===== src/rtl/uart_pkg.sv =====
// Shared types and defaults for the UART receive path.
//   rx_state_t    : receiver FSM states (PARITY is always declared so the
//                   encoding is identical with or without parity support)
//   CLK_DIV_DEF   : default clocks per bit period
//   DATA_BITS_DEF : default data bits per frame
package uart_pkg;

  typedef enum logic [2:0] {
    IDLE,
    START,
    DATA,
    PARITY,
    STOP,
    BREAK
  } rx_state_t;

  localparam int unsigned CLK_DIV_DEF   = 868;
  localparam int unsigned DATA_BITS_DEF = 8;

endpackage


===== src/rtl/uart_sync2.sv =====
// Two-flop synchroniser for a single asynchronous level. Both flops reset
// to 1 so an idle-high serial line looks idle straight out of reset.
//   clk   : system clock
//   rst_n : asynchronous active-low reset
//   d     : asynchronous input
//   q     : synchronised output
module uart_sync2 (
  input  logic clk,
  input  logic rst_n,
  input  logic d,
  output logic q
);

  logic meta;

  always_ff @(posedge clk or negedge rst_n) begin
    if (!rst_n) begin
      meta <= 1'b1;
      q    <= 1'b1;
    end else begin
      meta <= d;
      q    <= meta;
    end
  end

endmodule


===== src/rtl/uart_rx.sv =====
// UART receiver: synchronises rx_i, validates the start bit at half a bit
// period, samples data bits mid-bit (LSB first), checks the stop bit and
// offers the byte on a valid/ready handshake.
//   clk, rst_n   : system clock, asynchronous active-low reset
//   rx_i         : serial line (idles high)
//   data_o       : received byte, held while valid_o && !ready_i
//   valid_o      : data_o holds an unconsumed byte
//   ready_i      : consumer accepts the byte (never stalls reception)
//   frame_err_o  : 1-clk pulse, stop bit sampled low
//   overrun_o    : 1-clk pulse, completed byte dropped (previous unread)
//   parity_err_o : 1-clk pulse with valid_o rising, even parity mismatch
//                  (only when UART_RX_PARITY_EN is defined)
//
// state  | meaning
// IDLE   | line idle, waiting for rx_s low
// START  | half-bit wait, then confirm start bit still low
// DATA   | sampling data bits once per bit period
// PARITY | sampling the even-parity bit (UART_RX_PARITY_EN only)
// STOP   | sampling stop bit, commit or flag framing error
// BREAK  | stop bit was low, wait for line to return high
module uart_rx
  import uart_pkg::*;
#(
  parameter int unsigned CLK_DIV   = CLK_DIV_DEF,
  parameter int unsigned DATA_BITS = DATA_BITS_DEF
) (
  input  logic                 clk,
  input  logic                 rst_n,
  input  logic                 rx_i,
  output logic [DATA_BITS-1:0] data_o,
  output logic                 valid_o,
  input  logic                 ready_i,
  output logic                 frame_err_o,
  output logic                 overrun_o
`ifdef UART_RX_PARITY_EN
  ,
  output logic                 parity_err_o
`endif
);

  localparam int CW = $clog2(CLK_DIV);
  localparam int IW = $clog2(DATA_BITS);
  localparam logic [CW-1:0] CNT_HALF = CW'(CLK_DIV / 2 - 1);
  localparam logic [CW-1:0] CNT_LAST = CW'(CLK_DIV - 1);
  localparam logic [IW-1:0] IDX_LAST = IW'(DATA_BITS - 1);

  logic                 rx_s;
  rx_state_t            state_q, state_d;
  logic [CW-1:0]        cnt_q, cnt_d;
  logic [IW-1:0]        idx_q, idx_d;
  logic [DATA_BITS-1:0] shift_q, shift_d;
  logic                 stop_good, stop_bad;
  logic                 can_load;
`ifdef UART_RX_PARITY_EN
  logic                 par_q, par_d;
`endif

  uart_sync2 u_sync (
    .clk   (clk),
    .rst_n (rst_n),
    .d     (rx_i),
    .q     (rx_s)
  );

  always_ff @(posedge clk or negedge rst_n) begin
    if (!rst_n) begin
      state_q <= IDLE;
      cnt_q   <= '0;
      idx_q   <= '0;
      shift_q <= '0;
`ifdef UART_RX_PARITY_EN
      par_q   <= 1'b0;
`endif
    end else begin
      state_q <= state_d;
      cnt_q   <= cnt_d;
      idx_q   <= idx_d;
      shift_q <= shift_d;
`ifdef UART_RX_PARITY_EN
      par_q   <= par_d;
`endif
    end
  end

  always_comb begin
    state_d   = state_q;
    cnt_d     = cnt_q;
    idx_d     = idx_q;
    shift_d   = shift_q;
    stop_good = 1'b0;
    stop_bad  = 1'b0;
`ifdef UART_RX_PARITY_EN
    par_d     = par_q;
`endif
    case (state_q)
      IDLE: begin
        cnt_d = '0;
        if (!rx_s) state_d = START;
      end
      START: begin
        if (cnt_q == CNT_HALF) begin
          cnt_d   = '0;
          idx_d   = '0;
          state_d = rx_s ? IDLE : DATA;
        end else begin
          cnt_d = cnt_q + 1'b1;
        end
      end
      DATA: begin
        if (cnt_q == CNT_LAST) begin
          cnt_d   = '0;
          // Right shift: after DATA_BITS samples the first bit sits in the LSB.
          shift_d = {rx_s, shift_q[DATA_BITS-1:1]};
          idx_d   = idx_q + 1'b1;
          if (idx_q == IDX_LAST) begin
`ifdef UART_RX_PARITY_EN
            state_d = PARITY;
`else
            state_d = STOP;
`endif
          end
        end else begin
          cnt_d = cnt_q + 1'b1;
        end
      end
`ifdef UART_RX_PARITY_EN
      PARITY: begin
        if (cnt_q == CNT_LAST) begin
          cnt_d   = '0;
          par_d   = rx_s;
          state_d = STOP;
        end else begin
          cnt_d = cnt_q + 1'b1;
        end
      end
`endif
      STOP: begin
        if (cnt_q == CNT_LAST) begin
          cnt_d = '0;
          if (rx_s) begin
            stop_good = 1'b1;
            state_d   = IDLE;
          end else begin
            stop_bad = 1'b1;
            state_d  = BREAK;
          end
        end else begin
          cnt_d = cnt_q + 1'b1;
        end
      end
      BREAK: begin
        if (rx_s) state_d = IDLE;
      end
      default: state_d = IDLE;
    endcase
  end

  // The holding register is free if empty or being read this very cycle.
  assign can_load = !valid_o || ready_i;

  always_ff @(posedge clk or negedge rst_n) begin
    if (!rst_n) begin
      data_o       <= '0;
      valid_o      <= 1'b0;
      frame_err_o  <= 1'b0;
      overrun_o    <= 1'b0;
`ifdef UART_RX_PARITY_EN
      parity_err_o <= 1'b0;
`endif
    end else begin
      frame_err_o <= stop_bad;
      overrun_o   <= stop_good && !can_load;
`ifdef UART_RX_PARITY_EN
      parity_err_o <= stop_good && can_load && ((^shift_q) ^ par_q);
`endif
      if (stop_good && can_load) begin
        data_o  <= shift_q;
        valid_o <= 1'b1;
      end else if (ready_i) begin
        valid_o <= 1'b0;
      end
    end
  end

endmodule


===== config.mk =====
export PLATFORM = ihp-sg13g2
export DESIGN_NAME = uart_rx
export DESIGN_NICKNAME = d
export VERILOG_FILES = /design/src/rtl/uart_pkg.sv /design/src/rtl/uart_sync2.sv /design/src/rtl/uart_rx.sv
export SDC_FILE = /design/constraint.sdc
export NUM_CORES = 1
export LEC_CHECK = 0
export BUFFER_PORTS_ARGS = -buffer_cell sg13g2_buf_2
export CAP_MARGIN = 40
export CELL_PAD_IN_SITES_DETAIL_PLACEMENT = 1
export CELL_PAD_IN_SITES_GLOBAL_PLACEMENT = 1
export CORE_UTILIZATION = 50
export CTS_BUF_LIST = sg13g2_buf_4 sg13g2_buf_8
export DETAILED_ROUTE_END_ITERATION = 8
export PLACE_DENSITY = 0.89
export SLEW_MARGIN = 20
export SYNTH_ARGS = -nofsm -noshare
export SYNTH_HDL_FRONTEND = slang
export SYNTH_SLANG_ARGS = --single-unit

===== constraint.sdc =====
create_clock -name clk -period 1.2 [get_ports clk]
set_input_delay 0.24 -clock clk [delete_from_list [all_inputs] [get_ports clk]]
set_output_delay 0.24 -clock clk [all_outputs]
set_load 0.005 [all_outputs]

; After elaboration in Yosys (flattened, before gate mapping)
; Cells that the tools add are included.
[op_classes]
n_addsub = 2
n_eq_ne = 13
muxes = 23
n_reduce_logical = 13
[ops]
columns = op, n
row1 = $pmux 10 s3, 1
row2 = $mux 3, 9
row3 = $mux 10, 2
row4 = $pmux 3 s5, 1
row5 = $add 10x1->10 const B, 1
row6 = $eq 10x10->1 const B, 1
row7 = $eq 10x9->1 const B, 1
row8 = $ne 2x2->1 const B, 5
row9 = $eq 3x3->1 const B, 3
row10 = $mux 1, 8
row11 = $pmux 3 s2, 1
row12 = $reduce_and 6->1, 1
row13 = $reduce_bool 2->1, 2
row14 = $add 3x1->3 const B, 1
row15 = $eq 3x1->1 const B, 1
row16 = $eq 3x2->1 const B, 1
row17 = $logic_not 3->1, 1
row18 = $reduce_and 3->1, 1
row19 = $reduce_bool 3->1, 1
row20 = $logic_and 1x1->1, 2
row21 = $logic_not 1->1, 2
row22 = $mux 2, 1
row23 = $ne 2x1->1 const B, 1
row24 = $reduce_and 2->1, 1
row25 = 2 further kinds, 2
[word_totals]
register_bits = 37
inputBits = 4
out_inout_bits = 11
wordCells = 61

; Depth between registers and ports, before layout
; Gate-level depths: netlist of run 1.
[logic_depth]
word_depth = 5
mapped_depth = 6
depth_no_buf = 5

; Cells and area by module
; Synthesis of run 1 repeated with hierarchy kept, for this count alone.
[hier_totals]
hier_cells = 175
hier_area_um2 = 3251.4
[by_module_without_submodules]
columns = mod, instances, cells_per_inst, area_each_um2, seq_area_each_um2
row1 = uart_rx, 1, 171, 3138.9, 1714.6
row2 = uart_sync2, 1, 4, 112.5, 98.0

; Worst setup path after synthesis of run 1
; No wires, ideal clock.
[synth_timing]
kind = reg-to-reg
start = register cnt_q[0]
end = register cnt_q[7]
setup_time_ns = 0.121
arrival_time_ns = 0.894
required_time_ns = 1.079
setup_slack_ns = 0.185
stages_incl_launch_ff = 7
path_buffers = 1
period_less_slack_ns = 1.015
path_cell_list = dfrbpq_1 -> and3_1 -> and4_1 -> buf_8 -> nand4_1 -> xor2_1 -> nor2_1
[synth_via]
elab_chain_cells = 3
elab_cells_between_ends = 6
cone_classes = 1 x add/sub / 2 x eq/ne / 3 x mux
[synth_lines]
columns = item, line
row1 = from (decl), uart_rx.sv:49  ; logic [CW-1:0] cnt_q, cnt_d;
row2 = from (signal assigned), uart_rx.sv:76  ; cnt_q <= cnt_d;
row3 = "$add 10x1->10, or another cell as far along", "uart_rx.sv:106, uart_rx.sv:123, uart_rx.sv:148"
row4 = $mux 10 (on tied branches), "uart_rx.sv:101, uart_rx.sv:110, uart_rx.sv:138"
row5 = $pmux 10 s3 *, uart_rx.sv:95  ; case (state_q)
; Mark *: on every way between the ends. The rest lies on a longest branch, timed or not.
; A chain may end at the register's enable or synchronous reset.

; Final worst setup path of run 1
[layout_timing]
start = register state_q[2]
end = register cnt_q[8]
[layout_via]
elab_chain_cells = 3
elab_cells_between_ends = 7
cone_classes = 3 x eq/ne / 1 x mux / 3 x reduce/logical
[layout_lines]
columns = item, line
row1 = from (decl), uart_rx.sv:48  ; rx_state_t state_q, state_d;
row2 = from (signal assigned), uart_rx.sv:75  ; state_q <= state_d;
row3 = $eq 3x3->1 or $eq 3x2->1 (tied branches), uart_rx.sv:95
row4 = $reduce_or 2->1 (no line), --
row5 = $pmux 10 s3 or $reduce_bool 3->1 (tied branches), --
; Parallel ways exist; a longest one is shown, timed or not.

==> flow_metrics.tcl, run 1 <==
set metrics [dict create \
    startpoint_type "flop" \
    outcome "completed" \
    drt_iter0_markers 129 \
    arrival_ps 1290 \
    yosysSeqAreaShare_pct 55.0 \
    cp_data_required_time_ps 1290 \
    worstSkewPairLatency_ps 230 \
    setup_viol 0 \
    nFillCells 426 \
    synth_area_mm2 0.00330 \
    hp-class "primary input to flop" \
    track_usage_pct 7.08 \
    drv_cap 0 \
    die_x_um 116 \
    drv_fanout 0 \
    rr_startpoint "state_q[2]" \
    max_slew_margin_pct 90.3 \
    num_rows 21 \
    critPathMaxFanout 8 \
    diodes 0 \
    grt_start_max_net_pins 9 \
    crit_slowest_cell "and4_2" \
    pre_cts_ws_ps 5.23 \
    htree_num_levels 3 \
    tapCellCount 0 \
    clk_pin_slew_ps 40 \
    critPathKind "flop to flop" \
    slew_viol_final 0 \
    synth_area_leader_cell "dfrbpq_1" \
    fin_nets 238 \
    switching_share_pct 19.4 \
    fin_crit_ps 1200 \
    max_freq_mhz 834 \
    postRouteAntennaNets 0 \
    postSynthCellCount 177 \
    start_util_pct 51.5 \
    hold_start "rx_i" \
    ioPinCount 15 \
    place_hpwl_um 4990 \
    grt_pass1_wl_um 10500 \
    fin_ws_ps 0.251 \
    grt_pass1_vias 1550 \
    comb_power_share_pct 12.0 \
    p_leak_nw 153 \
    fin_util_pct 59.9 \
    drive_above_1_share_pct 20.4 \
    ir_drop_mv 6.39 \
    via_per_inst 6.66 \
    power.density_mw_per_mm2 733 \
    dieArea_mm2 0.0135 \
    cts_hold_buf 0 \
    cp_cell_sequence "o21ai_1 > and4_2 > buf_1 > nand2_1 > xor2_1 > nor3_1" \
    post-route-period-util_pct 100 \
    grt_overflow 0 \
    worst_pin_slew_ps 244 \
    cts_buffers 9 \
    place_congestion 0.464 \
    synth_warnings 1 \
    totalWireLength_um 7010 \
    critPathMaxStageDelay_ps 250 \
    clockPowerShare_pct 20.3 \
    cts-root-buf "buf_4" \
    yosysUniqueCellTypes 30 \
    cts_tree "done" \
    post_drt_wl_per_cell_um 29.8 \
    firstDrtPassIters 4 \
    vias 1565 \
    power_frac_seq_pct 67.7 \
    mostFrequentLayoutCells "32 x dfrbpq_1, 29 x buf_1, 20 x buf_2" \
    synth_top_area_share_pct 55.0 \
    clock_sink_count 37 \
    io_buffers 14 \
    critPathCaptureType "flop" \
    clk_path_buf_depth 2 \
    p_int_mw 2.26 \
    core-area_mm2 0.00640 \
    timing.final.hold_violations 0 \
    syn_to_final_growth_pct 16.2 \
    ys_ff_latch 37 \
    drc_errors 0 \
    startpoint "state_q[2]" \
    dieHeight_um 116 \
    mostFrequentLayoutCell "dfrbpq_1" \
    netlist_top_cells_area "dfrbpq_1 55%, mux2_1 8.3%, nand2b_1 3.6%, a21oi_1 3.0%, o21ai_1 3.0%" \
    switching_power_mw 0.546 \
    syn_nets 181 \
    antenna_found_initial 0 \
    synth_area_per_cell_um2 18.6 \
    fin_worst_skew_ps 6.97 \
]
through the flow:
stage	setup TNS, ps	hold slack [ps]	power [mW]	instance area (um^2)	std cells
final	0	122	2.81	3830	235
after global routing	-222	110	2.92	3830	235
after CTS	0	119	2.77	3720	226
after detailed placement	0	190	2.21	3560	213
after global placement	0	187	2.18	3560	213
after floorplan	0	184	2.11	3300	177
power groups by stage:
| stage | logic (mW) | registers, mW | clock network [mW] |
|---|---|---|---|
| after global placement | 0.277 | 1.90 | 0 |
| final | 0.336 | 1.90 | 0.571 |
| after detailed placement | 0.296 | 1.91 | 0 |
| after floorplan | 0.204 | 1.91 | 0 |
| after CTS | 0.305 | 1.89 | 0.577 |
| after global routing | 0.372 | 1.91 | 0.633 |
synth_stat cells (all sizes together):
master  number
a21o         4
a21oi       11
a22oi        2
and2         2
and3         2
and4         2
buf          6
dfrbpq      37
inv          4
mux2        15
nand2       14
nand2b      15
nand3        8
nand3b       1
nand4        3
nor2        14
nor2b        2
nor3         8
nor4         4
o21ai       11
or2          5
xnor2        2
xor2         5
registers in the layout (all words and copies together) (netlist names):
register / flops
shift_q: 8
cnt_q: 10
state_q: 3
u_sync.meta: 1
frame_err_o: 1
data_o: 8
idx_q: 3
valid_o: 1
u_sync.q: 1
overrun_o: 1
kinds of logic after synthesis:
group           share of synthesized area [%]
flops                                    55.0
buf+inv                                  3.14
xor+xnor                                 3.08
compound gates                           8.25
simple gates                             22.3
mux                                      8.25
routing by layer:
metal	global-route usage [%]	wire [um]	vias up	part of all wire [%]
Metal1	-	-	756	-
Metal3	9.18	2670	76	38
Metal2	20.6	3900	733	56
Metal5	0	0	-	0
Metal4	0.140	432	0	6.2
cell type report:
cell class / instances / area (um^2) / share of cell area [%]
Inverter: 4 / 21.8 / 0.568
Timing Repair Buffer: 52 / 435 / 11.4
Multi-Input combinational cell: 130 / 1410 / 36.7
Clock buffer: 9 / 131 / 3.41
Clock inverter: 3 / 16.3 / 0.426
Sequential cell: 37 / 1820 / 47.5
path summary, 6_finish.rpt:
| check | to | slack (ps) | depth (start not counted) |
|---|---|---|---|
| setup / recovery | cnt_q[8] | 0.3 | 6 |
| hold / removal | u_sync.meta | 120 | 2 |
| setup reg to reg | cnt_q[8] | 0.3 | 6 |
| hold reg to reg | u_sync.q | 200 | 0 |
| max in group asynchronous | cnt_q[9] | 650 | 2 |
| min in group asynchronous | shift_q[3] | 350 | 2 |
critical path: cells and delay by family (launching register included):
kind / cells / cell delay [ps]
AOI/OAI and AO/OA: 1 / 180
and+or+nand+nor: 3 / 430
xor gates and xnor gates: 1 / 110
DFF: 1 / 220
buffers and inverters: 1 / 110
what timing repair did:
item	CTS	global route
setup endpoints to repair	5	22
resized for setup	2	12
hold endpoints to repair	0	0
setup buffers	1	10
cloned	0	0
pin swaps	1	7
Note: power is estimated with default switching activity, not from simulation.
==> run 2, diff against run 1 <==
CORE_UTILIZATION = 45   (was 50)
PLACE_DENSITY = 0.79   (was 0.89)
clock period = 1.1 ns   (was 1.2 ns; I/O delays follow)
==> flow_metrics.tcl, run 2 (synthesis gave the netlist of run 1 again) <==
set metrics [dict create \
    outcome "finished with violations" \
    violations "setup timing" \
    htree_num_levels 3 \
    reg_top3 "cnt_q: 10 flops, data_o: 8 flops, shift_q: 8 flops" \
    post_drt_wl_per_cell_um 26.2 \
    syn_to_final_growth_pct 18.7 \
    critPathKind "flop to flop" \
    drc_errors 0 \
    worstSkewPairLatency_ps 220 \
    start_util_pct 46.7 \
    crit_buf_inv 2 \
    grt_pass1_vias 1474 \
    track_usage_pct 5.98 \
    num_rows 22 \
    fin_tns_setup_ps -10.4 \
    clk_path_buf_depth 2 \
    worst_path_dominant_cell_family "simple AND/OR/NAND/NOR gates" \
    drv_fanout 0 \
    mostFrequentLayoutCell "buf_1" \
    cts-root-buf "buf_4" \
    timing.final.hold_violations 0 \
    p_leak_nw 191 \
    via_per_inst 6.33 \
    fin_nets 245 \
    critPathMaxStageDelay_ps 230 \
    antenna_found_initial 0 \
    cts_buffers 9 \
    clock_sink_count 37 \
    ioPinCount 15 \
    placed_cells 215 \
    crit_top_cell "a21o_1" \
    fin_cells 242 \
    startpoint_type "flop" \
    grt_overflow 0 \
    fin_ws_ps -10.4 \
    clk_pin_slew_ps 40 \
    fin_crit_ps 1110 \
    core-area_mm2 0.00707 \
    crit_slowest_cell "dfrbpq_2" \
    place_hpwl_um 4560 \
    io_buffers 14 \
    cts_hold_buf 0 \
    dieArea_mm2 0.0145 \
    die_x_um 121 \
    largest_reg_flops 10 \
    max_slew_margin_pct 90.7 \
    ir_drop_mv 4.78 \
    postRouteAntennaNets 0 \
    total_power_mw 3.04 \
    drv_cap 0 \
    grt_start_max_net_pins 9 \
    post-route-period-util_pct 101 \
    cp_data_required_time_ps 1200 \
    setup_viol 1 \
    critPathCaptureType "flop" \
    pre_cts_ws_ps -59.6 \
    arrival_ps 1210 \
    cp_cell_sequence "buf_1 > nand2b_1 > buf_2 > a21o_1 > a21o_1 > nand3_1 > and3_1" \
    power.density_mw_per_mm2 777 \
    top_register "cnt_q" \
    worst_pin_slew_ps 234 \
    diodes 0 \
    cts_tree "done" \
    totalWireLength_um 6330 \
    fin_util_pct 55.4 \
    rsz0062_at_grt "yes" \
    tapCellCount 0 \
    drive_above_1_share_pct 22.3 \
    hp-class "primary input to flop" \
    vias 1531 \
    critPathMaxFanout 8 \
    drt_iter0_markers 79 \
    place_congestion 0.454 \
    dieHeight_um 121 \
    slew_viol_final 0 \
    firstDrtPassIters 4 \
    mostFrequentLayoutCells "34 x buf_1, 30 x dfrbpq_1, 22 x buf_2" \
    max_freq_mhz 901 \
    fin_worst_skew_ps 6.19 \
    grt_pass1_wl_um 9530 \
]
[run 2: worst reg2reg max path: stages (launching register included)]
cell and delay (ps):
dfrbpq_2 230, buf_1 90, nand2b_1 120, buf_2 110
a21o_1 110, a21o_1 130, nand3_1 70, and3_1 130
[run 2: path summary, 6_finish.rpt]
path,slack (ps),end,from,cells after the start
setup / recovery,-10,state_q[2],state_q[2],7
hold / removal,100,u_sync.meta,rx_i,2
setup reg to reg,-10,state_q[2],state_q[2],7
hold reg to reg,200,u_sync.q,u_sync.meta,0
max in group asynchronous,580,cnt_q[5],rst_n,2
min in group asynchronous,360,data_o[5],rst_n,2
[run 2: what timing repair did]
item,CTS,global route
setup buffers,2,13
gates cloned,0,0
hold endpoints to repair,0,0
gates resized for setup,4,19
pin swaps,2,10
endpoints found under the setup margin,17,29
[run 2: metrics by stage]
stage / hold slack (ps) / cell area [um^2]
finish: 104 / 3920
global route: 85.0 / 3920
CTS: 94.4 / 3740
detailed placement: 189 / 3570
global placement: 186 / 3570
floorplan: 184 / 3300
[run 2: power breakdown]
part           internal, mW  switching [mW]
sequential             1.99          0.0780
clock                 0.308           0.309
combinational         0.168           0.184
[run 2: metal layers]
layer	track usage (%)	routed length [um]	vias up
Metal1	-	-	776
Metal2	15.9	3620	733
Metal3	8.90	2620	22
Metal4	0	92	0
Metal5	0	0	-
[run 2: area by class of cell]
| cell class | instances | area [um^2] |
|---|---|---|
| Clock buffer | 9 | 131 |
| Clock inverter | 3 | 16.3 |
| Fill cell | 466 | 3150 |
| Inverter | 4 | 21.8 |
| Multi-Input combinational cell | 130 | 1420 |
| Sequential cell | 37 | 1830 |
| Timing Repair Buffer | 59 | 499 |
==> run 3, diff against run 2 <==
ABC_AREA = 1   (was unset)
CORE_UTILIZATION = 43   (was 45)
CTS_CLUSTER_SIZE = 5   (was unset)
HOLD_SLACK_MARGIN = 0.05   (was unset)
PLACE_DENSITY = 0.78   (was 0.79)
==> flow_metrics.tcl, run 3 <==
set metrics [dict create \
    postSynthCellCount 211 \
    cp_data_required_time_ps 1190 \
    clock_sink_count 37 \
    cp_cell_sequence "inv_2 > nand2_1 > nand2_1 > buf_2 > nand3_1 > inv_1 > nor3_1" \
    diodes 0 \
    timing.final.hold_violations 0 \
    setup_viol 0 \
    max_freq_mhz 964 \
    slew_viol_final 0 \
    worst_pin_slew_ps 216 \
    critPathCaptureType "flop" \
    fin_tns_setup_ps 0 \
    cts-root-buf "buf_4" \
    synth_commonest_cells "44 x nand2_1, 37 x dfrbpq_1, 29 x inv_1" \
    largest_reg_flops 10 \
    cts_buffers 9 \
    fin_worst_skew_ps 5.83 \
    drc_errors 0 \
    critPathMaxStageDelay_ps 240 \
    worstSkewPairLatency_ps 220 \
    drt_iter0_markers 92 \
    firstDrtPassIters 4 \
    dieArea_mm2 0.0149 \
    synth_area_mm2 0.00326 \
    crit_top_cell "nand2_1" \
    whs_ps 103 \
    synth_top_area_share_pct 55.6 \
    top_register "cnt_q" \
    syn_to_final_growth_pct 14.5 \
    tapCellCount 0 \
    mostFrequentLayoutCells "42 x nand2_1, 33 x dfrbpq_1, 32 x inv_1" \
    synth_ff_type "dfrbpq_1" \
    grt_pass1_vias 1578 \
    cts_hold_buf 0 \
    post_drt_wl_per_cell_um 20.9 \
    netlist_top_cells_area "dfrbpq_1 56%, nand2_1 9.8%, o21ai_1 6.1%, inv_1 4.8%, nor2_1 4.7%" \
    io_buffers 14 \
    p_leak_nw 203 \
    track_usage_pct 5.62 \
    antenna_found_initial 0 \
    fin_cells 264 \
    cts_tree "done" \
    placed_cells 243 \
    drive_above_1_share_pct 20.5 \
    total_power_mw 3.21 \
    totalWireLength_um 5520 \
    via_per_inst 5.64 \
    ioPinCount 15 \
    crit_slowest_cell "dfrbpq_1" \
    ir_drop_mv 6.21 \
    reg_top3 "cnt_q: 10 flops, data_o: 8 flops, shift_q: 8 flops" \
    postRouteAntennaNets 0 \
    dieHeight_um 122 \
    fin_area_mm2 0.00374 \
    clk_pin_slew_ps 40 \
    post-route-period-util_pct 94.3 \
    vias 1489 \
    drv_cap 0 \
    fin_nets 267 \
    outcome "completed" \
    yosysMostFrequentCell "nand2_1" \
    fin_crit_ps 1040 \
    critPathMaxFanout 7 \
    syn_nets 215 \
    synth_area_per_cell_um2 15.5 \
    start_util_pct 45.4 \
    yosysUniqueCellTypes 21 \
    power.density_mw_per_mm2 859 \
    num_rows 22 \
    htree_num_levels 3 \
    startpoint_type "flop" \
    die_x_um 122 \
    grt_start_max_net_pins 9 \
    dpl-instance-area_mm2 0.00348 \
    mostFrequentLayoutCell "nand2_1" \
    place_congestion 0.455 \
    critPathKind "flop to flop" \
    rsz0062_at_grt "yes" \
    grt_pass1_wl_um 9200 \
    synth_warnings 1 \
    clk_path_buf_depth 2 \
    ys_ff_latch 37 \
    max_slew_margin_pct 91.4 \
    synth_area_leader_cell "dfrbpq_1" \
    arrival_ps 1120 \
    core-area_mm2 0.00719 \
    hp-class "primary input to flop" \
    grt_overflow 0 \
    drv_fanout 0 \
    yosysSeqAreaShare_pct 55.6 \
    place_hpwl_um 4180 \
]
run 3: changes by cell type in the layout (fill, tap and decap cells not counted), moves of 5 or more:
| cell | change |
|---|---|
| nand2_1 | +30 |
| inv_1 | +25 |
| mux2_1 | -15 |
| o21ai_1 | +11 |
| buf_1 | -10 |
| nand2b_1 | -8 |
| nor2_1 | +6 |
| nand2_2 | +5 |
| nand3_1 | +5 |
| or2_1 | -5 |
| xor2_1 | -5 |
run 3: layout make-up:
cell class,instances,area (um^2)
Clock buffer,9,131
Sequential cell,37,1820
Clock inverter,3,16.3
Fill cell,512,3450
Timing Repair Buffer,45,381
Multi-Input combinational cell,138,1210
Inverter,32,180
run 3: final timing paths:
kind | from | endpoint | slack [ps] | cells after the start
min in group asynchronous | rst_n | data_o[7] | 240 | 1
worst max register to register | state_q[2] | cnt_q[4] | 60 | 7
worst max-delay path | state_q[2] | cnt_q[4] | 60 | 7
max in group asynchronous | rst_n | cnt_q[9] | 550 | 3
worst min-delay path | rx_i | u_sync.meta | 100 | 2
worst min register to register | u_sync.meta | u_sync.q | 200 | 0
run 3: layer usage:
metal   wire length (um)  global-route usage (%)  part of all wire, %  up-vias
Metal1                 -                       -                    -      813
Metal2              3180                    14.4                   58      667
Metal3              2290                    8.72                   41        7
Metal4                46                       0                 0.83        2
Metal5                 1                       0                0.018        -
run 3: power breakdown:
group / total [mW] / internal [mW] / switching [mW]
clock: 0.611 / 0.308 / 0.303
combinational: 0.568 / 0.201 / 0.366
sequential: 2.03 / 1.96 / 0.0713
run 3: timing repair:
action,CTS,global route
endpoints found under the setup margin,2,23
setup buffers,0,9
gates cloned,0,0
resized for setup,4,9
pin swaps,0,2
run 3: per-stage QoR:
step / setup slack, ps / utilization (%)
6_report: 62.9 / 52.0
5_1_grt: -83.0 / 52.0
4_1_cts: 7.00 / 50.6
3_5_place_dp: -6.02 / 48.4
3_3_place_gp: 23.7 / 48.4
2_1_floorplan: 146 / -
run 3: worst max-delay path, delay by kind of cell (launching register included):
kind,cells,cell delay (ps)
and+or+nand+nor,4,390
buffers and inverters,3,270
DFF,1,240
run 3: logic make-up after synthesis:
family / Yosys count / share of synthesized area (%)
AOI/OAI and AO/OA: 34 / 9.51
xor gates and xnor gates: 1 / 0.445
buffers and inverters: 36 / 8.06
DFF: 37 / 55.6
and+or+nand+nor: 103 / 26.4
